--- config.mk ---
export PLATFORM = asap7
export DESIGN_NAME = norm_ctrl
export DESIGN_NICKNAME = d
export VERILOG_FILES = /design/src/rtl/norm_ctrl.sv
export SDC_FILE = /design/constraint.sdc
export NUM_CORES = 1
export LEC_CHECK = 0
export BUFFER_PORTS_ARGS = -buffer_cell BUFx2_ASAP7_75t_R
export CELL_PAD_IN_SITES_DETAIL_PLACEMENT = 1
export CELL_PAD_IN_SITES_GLOBAL_PLACEMENT = 2
export CORE_AREA = 1 1 29.6 29.8
export CORNER = TC
export DETAILED_ROUTE_END_ITERATION = 8
export DIE_AREA = 0 0 30.6 30.8
export HOLD_SLACK_MARGIN = 15.0
export PLACE_DENSITY = 0.8
export SLEW_MARGIN = 20
export SYNTH_ARGS = -nofsm -noshare
export SYNTH_HDL_FRONTEND = slang
export SYNTH_SLANG_ARGS = --single-unit
--- constraint.sdc ---
# times in ps, capacitances in fF
create_clock -name clk -period 465 [get_ports clk]
set_input_delay 23.25 -clock clk [delete_from_list [all_inputs] [get_ports clk]]
set_output_delay 23.25 -clock clk [all_outputs]
set_load 2 [all_outputs]
--- src/rtl/norm_ctrl.sv ---
// norm_ctrl: row sequencer between psum/output buffers and the normalizer.
// Keeps exactly one row in flight and aborts on a stalled beat stream.
module norm_ctrl #(
   parameter int COL     = 8,
   parameter int BW_PSUM = 16,
   parameter int W_OUT   = 16,
   parameter int ADDR_W  = 6,
   parameter int TIMEOUT = 1024
) (
   input  logic                     clk,
   input  logic                     reset_n,
   input  logic                     start,
   input  logic [ADDR_W-1:0]        len,
   input  logic [ADDR_W-1:0]        base_rd,
   input  logic [ADDR_W-1:0]        base_wr,
   output logic                     busy,
   output logic                     done,
   output logic                     err,
   output logic                     mem_ren,
   output logic [ADDR_W-1:0]        mem_raddr,
   input  logic [COL*BW_PSUM-1:0]   mem_rdata,
   output logic                     norm_s_valid,
   output logic [COL*BW_PSUM-1:0]   norm_psum,
   input  logic                     norm_valid,
   input  logic [W_OUT-1:0]         norm_data,
   output logic                     mem_wen,
   output logic [ADDR_W-1:0]        mem_waddr,
   output logic [COL*W_OUT-1:0]     mem_wdata
);

   localparam int KW  = (COL > 1) ? $clog2(COL) : 1;
   localparam int WDW = $clog2(TIMEOUT + 1);
   localparam int PW  = COL * BW_PSUM;
   localparam int RW  = COL * W_OUT;

   typedef enum logic [2:0] {
      IDLE,
      RD,
      LAT,
      ISSUE,
      WAIT,
      WB
   } state_t;

   state_t            state_q, state_d;
   logic [ADDR_W-1:0] len_q, len_d;
   logic [ADDR_W-1:0] base_rd_q, base_rd_d;
   logic [ADDR_W-1:0] base_wr_q, base_wr_d;
   logic [ADDR_W-1:0] i_q, i_d;
   logic [KW-1:0]     k_q, k_d;
   logic [WDW-1:0]    wd_q, wd_d;
   logic [PW-1:0]     psum_q, psum_d;
   logic [RW-1:0]     row_q, row_d;
   logic              err_q, err_d;
   logic              done_q, done_d;
   logic              busy_q, busy_d;
   logic              ren_q, ren_d;
   logic [ADDR_W-1:0] raddr_q, raddr_d;
   logic              sval_q, sval_d;
   logic              wen_q, wen_d;
   logic [ADDR_W-1:0] waddr_q, waddr_d;
   logic [RW-1:0]     wdata_q, wdata_d;

   // Next-state, datapath and registered-output decode for the sequencer.
   always_comb begin
      state_d   = state_q;
      len_d     = len_q;
      base_rd_d = base_rd_q;
      base_wr_d = base_wr_q;
      i_d       = i_q;
      k_d       = k_q;
      wd_d      = wd_q;
      psum_d    = psum_q;
      row_d     = row_q;
      err_d     = err_q;
      done_d    = 1'b0;

      unique case (state_q)
         IDLE: begin
            if (start) begin
               len_d     = len;
               base_rd_d = base_rd;
               base_wr_d = base_wr;
               err_d     = 1'b0;
               i_d       = '0;
               if (len == '0) begin
                  done_d = 1'b1;
               end else begin
                  state_d = RD;
               end
            end
         end
         RD: begin
            state_d = LAT;
         end
         LAT: begin
            psum_d  = mem_rdata;
            state_d = ISSUE;
         end
         ISSUE: begin
            k_d     = '0;
            wd_d    = '0;
            state_d = WAIT;
         end
         WAIT: begin
            if (norm_valid) begin
               row_d[k_q*W_OUT +: W_OUT] = norm_data;
               k_d  = k_q + KW'(1);
               wd_d = '0;
               if (k_q == KW'(COL - 1)) begin
                  state_d = WB;
               end
            end else if (wd_q == WDW'(TIMEOUT - 1)) begin
               err_d   = 1'b1;
               done_d  = 1'b1;
               state_d = IDLE;
            end else begin
               wd_d = wd_q + WDW'(1);
            end
         end
         WB: begin
            if (i_q == len_q - ADDR_W'(1)) begin
               done_d  = 1'b1;
               state_d = IDLE;
            end else begin
               i_d     = i_q + ADDR_W'(1);
               state_d = RD;
            end
         end
         default: begin
            state_d = IDLE;
         end
      endcase

      // A beat with no row open is dropped but remembered as an error.
      if (norm_valid && (state_q != WAIT)) begin
         err_d = 1'b1;
      end

      busy_d  = (state_d != IDLE);
      ren_d   = (state_d == RD);
      sval_d  = (state_d == ISSUE);
      wen_d   = (state_d == WB);
      raddr_d = raddr_q;
      waddr_d = waddr_q;
      wdata_d = wdata_q;
      if (state_d == RD) begin
         raddr_d = base_rd_d + i_d;
      end
      if (state_d == WB) begin
         waddr_d = base_wr_d + i_d;
         wdata_d = row_d;
      end
   end

   // State and output registers; reset drops the job with no done pulse.
   always_ff @(posedge clk or negedge reset_n) begin
      if (!reset_n) begin
         state_q   <= IDLE;
         len_q     <= '0;
         base_rd_q <= '0;
         base_wr_q <= '0;
         i_q       <= '0;
         k_q       <= '0;
         wd_q      <= '0;
         psum_q    <= '0;
         row_q     <= '0;
         err_q     <= 1'b0;
         done_q    <= 1'b0;
         busy_q    <= 1'b0;
         ren_q     <= 1'b0;
         raddr_q   <= '0;
         sval_q    <= 1'b0;
         wen_q     <= 1'b0;
         waddr_q   <= '0;
         wdata_q   <= '0;
      end else begin
         state_q   <= state_d;
         len_q     <= len_d;
         base_rd_q <= base_rd_d;
         base_wr_q <= base_wr_d;
         i_q       <= i_d;
         k_q       <= k_d;
         wd_q      <= wd_d;
         psum_q    <= psum_d;
         row_q     <= row_d;
         err_q     <= err_d;
         done_q    <= done_d;
         busy_q    <= busy_d;
         ren_q     <= ren_d;
         raddr_q   <= raddr_d;
         sval_q    <= sval_d;
         wen_q     <= wen_d;
         waddr_q   <= waddr_d;
         wdata_q   <= wdata_d;
      end
   end

   assign busy         = busy_q;
   assign done         = done_q;
   assign err          = err_q;
   assign mem_ren      = ren_q;
   assign mem_raddr    = raddr_q;
   assign norm_s_valid = sval_q;
   assign norm_psum    = psum_q;
   assign mem_wen      = wen_q;
   assign mem_waddr    = waddr_q;
   assign mem_wdata    = wdata_q;

endmodule

# Yosys cells after proc, flatten, opt, wreduce, memory -nomap -nowiden
# Index checks and enable logic that the tools add are counted.
dict set report classes {
  mux 33
  addsub 7
  n_shift 2
  reduce_logical 10
  eq_ne 17
}
# op count
set ops {}
lappend ops {{$mux 128} 2}
lappend ops {{$bwmux 128} 1}
lappend ops {{$shift 16x34->128 const A} 1}
lappend ops {{$shiftx 16x34->128} 1}
lappend ops {{$mux 6} 6}
lappend ops {{$neg 7->34} 1}
lappend ops {{$mux 11} 2}
lappend ops {{$pmux 11 s2} 1}
lappend ops {{$mux 3} 6}
lappend ops {{$pmux 3 s6} 1}
lappend ops {{$ne 3x3->1 const B} 5}
lappend ops {{$add 6x6->6} 2}
lappend ops {{$eq 3x3->1 const B} 4}
lappend ops {{$pmux 6 s2} 1}
lappend ops {{$add 11x1->11 const B} 1}
lappend ops {{$eq 11x10->1 const B} 1}
lappend ops {{$mux 1} 10}
lappend ops {{$eq 3x2->1 const B} 3}
lappend ops {{$add 6x1->6 const B} 1}
lappend ops {{$eq 3x1->1 const B} 2}
lappend ops {{$eq 6x6->1} 1}
lappend ops {{$logic_not 6->1} 1}
lappend ops {{$pmux 3 s2} 1}
lappend ops {{$reduce_and 2->1} 3}
lappend ops {{10 further kinds} 11}
dict set report word_totals {
  register_bits 443
  out_inout_bits 274
  in_bits 166
  word_cells 87
}

# Logic depth before layout (Yosys ltp)
dict set report logic_depth {
  word_depth 5
  mapped_depth 16
}

# Least setup slack after synthesis
# No wires, ideal clock.
dict set report synth_path {
  path_kind {register to register}
  start {register len_q[1]}
  end {register waddr_q[4], in the netlist mem_waddr[4]}
  arrival_time_ps 491.0
  stages_incl_launch_ff 17
  t_required_ps 456.6
  path_slack_ps -34.4
  path_cell_list {DFFASRHQNx1 > BUFx2 > AND4x1 > NOR3x1 > OR3x1 > OA211x2 > BUFx2 > OA211x2 > NOR3x1 > INVx2 > MAJx2 > MAJx2 > INVx1 > FAx1 > XNOR2x2 > XNOR2x2 > OA21x2}
}
dict set report synth_between {
  elab_chain_len 5
  word_cells_on_any_way 8
}
# element line_no
set synth_lines {}
lappend synth_lines {{start: declaration} 46} ;# logic [ADDR_W-1:0] len_q, len_d;
lappend synth_lines {{start signal: assignment} 179} ;# len_q <= len_d;
lappend synth_lines {{$sub 6x1->6} 122} ;# if (i_q == len_q - ADDR_W'(1)) begin
lappend synth_lines {{$eq 6x6->1} 122}
lappend synth_lines {{$mux 6} 122}
lappend synth_lines {{$pmux 6 s2} 78} ;# unique case (state_q)
lappend synth_lines {{net i_d[1]} 49} ;# logic [ADDR_W-1:0] i_q, i_d;
lappend synth_lines {{$add 6x6->6} 151} ;# waddr_d = base_wr_d + i_d;
lappend synth_lines {{end signal: assignment} 194} ;# waddr_q <= waddr_d;
lappend synth_lines {{end: declaration} 61} ;# logic [ADDR_W-1:0] waddr_q, waddr_d;
# The timed path passes the listed nets, and every way through them passes these cells.
# A chain may end at the register's enable or synchronous reset.

# Worst setup path in the final report
dict set report layout_path {
  start {register len_q[1]}
  end {register raddr_q[4], in the netlist mem_raddr[4]}
}
dict set report layout_between {
  elab_chain_len 5
  word_cells_on_any_way 8
}
# element line_no
set layout_lines {}
lappend layout_lines {{$sub 6x1->6 *} 122}
lappend layout_lines {{$eq 6x6->1 *} 122}
lappend layout_lines {{$mux 6 / $mux 1 (equally long branches)} 122}
lappend layout_lines {{$pmux 6 s2 / $pmux 3 s6 (equally long branches)} 78}
lappend layout_lines {{$add 6x6->6 / $eq 3x1->1 (equally long branches)} {148, 147}}
lappend layout_lines {{end signal: assignment} 191} ;# raddr_q <= raddr_d;
lappend layout_lines {{end: declaration} 58} ;# logic [ADDR_W-1:0] raddr_q, raddr_d;
# Mark *: on every way between the ends. The rest lies on a longest branch, timed or not.

==> run_results.csv <==
group,metric,value,unit
yosys,yosysTopAreaCell,"DFFASRHQNx1",
sta,fmax,2.13,GHz
yosys,synthCells,1841,
worst_hold_path,hold_path.class,"primary input to register",
routing,first_pass_iters,4,
routing,wl_m3,4.57,mm
sta,max-slew-margin-rel,30.3,%
final_layout,final_common_cell,"BUFx2",
clock_tree,clk_pin_slew,17,ps
setup_path,crit_arrival,550,ps
global_route,grt_pass1_vias,21902,
sta,finalCritPeriodShare,101,%
global_route,overflow,0,
floorplan,fp-row-count,106,
yosys,yosysWarnings,1,
job,drv_cap,0,
sta,fin_ws,-4.02,ps
routing,wirelength,8.77,mm
floorplan,die_y,30.8,µm
floorplan,core_area,818,µm²
routing,vias_per_cell,6.23,
setup_path,path_max_fanout,6,
clock_tree,cts_tree,"built",
routing,drt_iter0_drc,466,
place,port_buffers,439,
place,gp_congestion,0.584,
routing,m2Wirelength,3.03,mm
yosys,synth_area_leaders,"DFFASRHQNx1 59%, AO21x1 8.3%, AND2x2 7.4%",
routing,via_count,22643,
global_route,grt_pass1_wl,12.9,mm
final_layout,n_antenna_cell,0,
clock_tree,clockRootBuffer,"BUFx8",
sta,grt_setup_unrepaired,"true",
yosys,seq_area_frac_synth,58.6,%
routing,ant_nets,0,
sta,min_period,469,ps
yosys,syn_avg_cell_area,0.150,µm²
run_status,violations,"negative setup slack",
floorplan,die_w,30.6,µm
final_layout,fin_util,47.9,%
global_route,grtUsageTotal,10.9,%
routing,drt-wirelength-per-cell,2.41,µm
yosys,yosys_register_bits,427,
final_layout,layout-drive-gt1-share,49.0,%
power_and_ir_drop,power_density,13300,nW/µm²
clock_tree,clock_path_buffers,3,
global_route,grt_max_degree,75,
routing,wl_m4,726,µm
final_layout,area_delta_synth_final,41.9,%
place,placed_area,332,µm²
final_layout,finalNetCount,3520,
sta,timing_worst_slew_pin_value,223,ps
floorplan,ios,440,
power_and_ir_drop,power,5.20,mW
clock_tree,insertion_delay,100,ps
clock_tree,clock-sinks,427,
final_layout,most-common-layout-cells,"1113 x BUFx2, 427 x DFFASRHQNx1, 427 x TIEHIx1, 317 x INVx1, 261 x AO21x1",
final_layout,stdcell_area,392,µm²
setup_path,cp.required,546,ps
clock_tree,htreeDepth,1,
yosys,yosysTopAreaCellShare,58.6,%
setup_path,startpoint_type,"register",
yosys,syn_area,276,µm²
sta,slew_viol_final,0,
routing,remaining_drc_errors,0,
clock_tree,cts_buffers,25,
floorplan,die_area,942,µm²
power_and_ir_drop,max-vdd-ir-drop,3.84,mV
floorplan,initial_core_util,33.8,%
power_and_ir_drop,p_leak,307,nW
place,hpwl,5.29,mm
setup_path,end_kind,"register",
yosys,synth.distinct_cells,33,
run_status,status,"finished with violations",
sta,fin_skew,11.1,ps
sta,setup_viol,2,
sta,hold_violations,0,
setup_path,worstSetupPathType,"register to register",
==> sequential cells by signal (all words and copies together), names as in the netlist <==
name and cells:
base_rd_q 6, mem_wen 1, state_q 3, i_q 6, mem_wdata 128, row_q 112
k_q 3, base_wr_q 6, norm_s_valid 1, mem_raddr 6, err 1, norm_psum 128
busy 1, done 1, mem_ren 1, mem_waddr 6, wd_q 11, len_q 6
==> critical path: stages, from the launching register on <==
cell	delay, ps
DFFASRHQNx1	66
BUFx3	30
XOR2x2	28
OR3x1	32
AOI22x1	16
OA211x2	40
OA211x2	34
BUFx3	20
OAI21x1	11
MAJx2	27
MAJx2	30
FAx1	26
XNOR2x2	42
XNOR2x2	29
OA21x2	20
==> layout make-up <==
cell class	instances	area, µm²
tap	266	7.76
sequential	427	162
clock buffer	37	9.49
tie	427	18.7
fill	5671	426
timing repair buffer	1177	87.6
multi-input combinational	967	91.3
clock inverter	8	0.714
inverter	325	14.4
==> metrics by stage <==
stage	setup TNS, ps	std cells	hold slack [ps]	setup slack, ps
global route	-46.4	3634	15.2	-16.4
global placement	-1.10	2911	40.8	-1.10
finish	-4.20	3634	18.0	-4.02
detailed placement	-20.0	2911	39.7	-11.4
floorplan	-35.2	2267	2.09	-22.5
CTS	-2.07	3553	-36.2	-2.07
==> worst paths after layout <==
| path | from | to | slack, ps | cells after the start |
|---|---|---|---|---|
| max | len_q[1] | mem_raddr[4] | -4 | 14 |
| min | start | done | 18 | 4 |
| max reg2reg | len_q[1] | mem_raddr[4] | -4 | 14 |
| min reg2reg | mem_wdata[119] | mem_wdata[119] | 57 | 1 |
| max in group asynchronous | reset_n | mem_wdata[23] | 310 | 8 |
| min in group asynchronous | reset_n | norm_psum[19] | 26 | 6 |
==> cell usage after synthesis <==
| master | count |
|---|---|
| OA211x2 | 7 |
| BUFx6f | 1 |
| OR3x1 | 22 |
| NOR2x2 | 1 |
| NAND2x2 | 1 |
| NAND2x1 | 138 |
| FAx1 | 4 |
| TIEHIx1 | 1 |
| AOI22x1 | 1 |
| INVx4 | 1 |
| AO221x1 | 3 |
| XNOR2x2 | 11 |
| OAI22x1 | 1 |
| DFFASRHQNx1 | 427 |
| AND2x2 | 234 |
| NOR2x1 | 38 |
| OR4x1 | 8 |
| INVx1 | 322 |
| INVx2 | 2 |
| AND4x1 | 6 |
| NAND3x1 | 1 |
| AO21x1 | 261 |
| OR2x2 | 11 |
| BUFx2 | 120 |
| OA21x2 | 141 |
| AND3x1 | 26 |
| MAJx2 | 5 |
| NOR3x1 | 5 |
| OAI21x1 | 12 |
| AOI21x1 | 20 |
| OR5x1 | 1 |
| AOI211x1 | 1 |
| XOR2x2 | 8 |
==> cells by family after synthesis <==
family | synth area share, %
simple gates | 15.9
compound gates | 15.5
buf+inv | 8.40
flops | 58.6
xor+xnor | 1.10
fa+ha+maj | 0.533
other cells | 0.0158
==> power breakdown <==
part / switching, mW / total, mW / internal, mW
Combinational: 1.22 / 2.57 / 1.35
Clock: 0.397 / 0.830 / 0.433
Sequential: 0.178 / 1.79 / 1.62
==> routing by layer <==
layer / vias to the layer above / part of all wire, % / GRT usage (%)
M1: 8226 / - / -
M2: 12839 / 35 / 22.9
M3: 1219 / 52 / 24.0
M4: 359 / 8.3 / 2.80
M5: 0 / 5.1 / 3.44
M6: 0 / 0 / 0
M7: - / 0 / 0
==> timing repair <==
action                                 in CTS  in global routing
endpoints found under the hold margin     558                200
pin swaps                                  16                  8
setup buffers                               3                  3
setup endpoints to repair                   4                  5
hold buffers                              594                 79
Power figures use the tool's default switching activity.
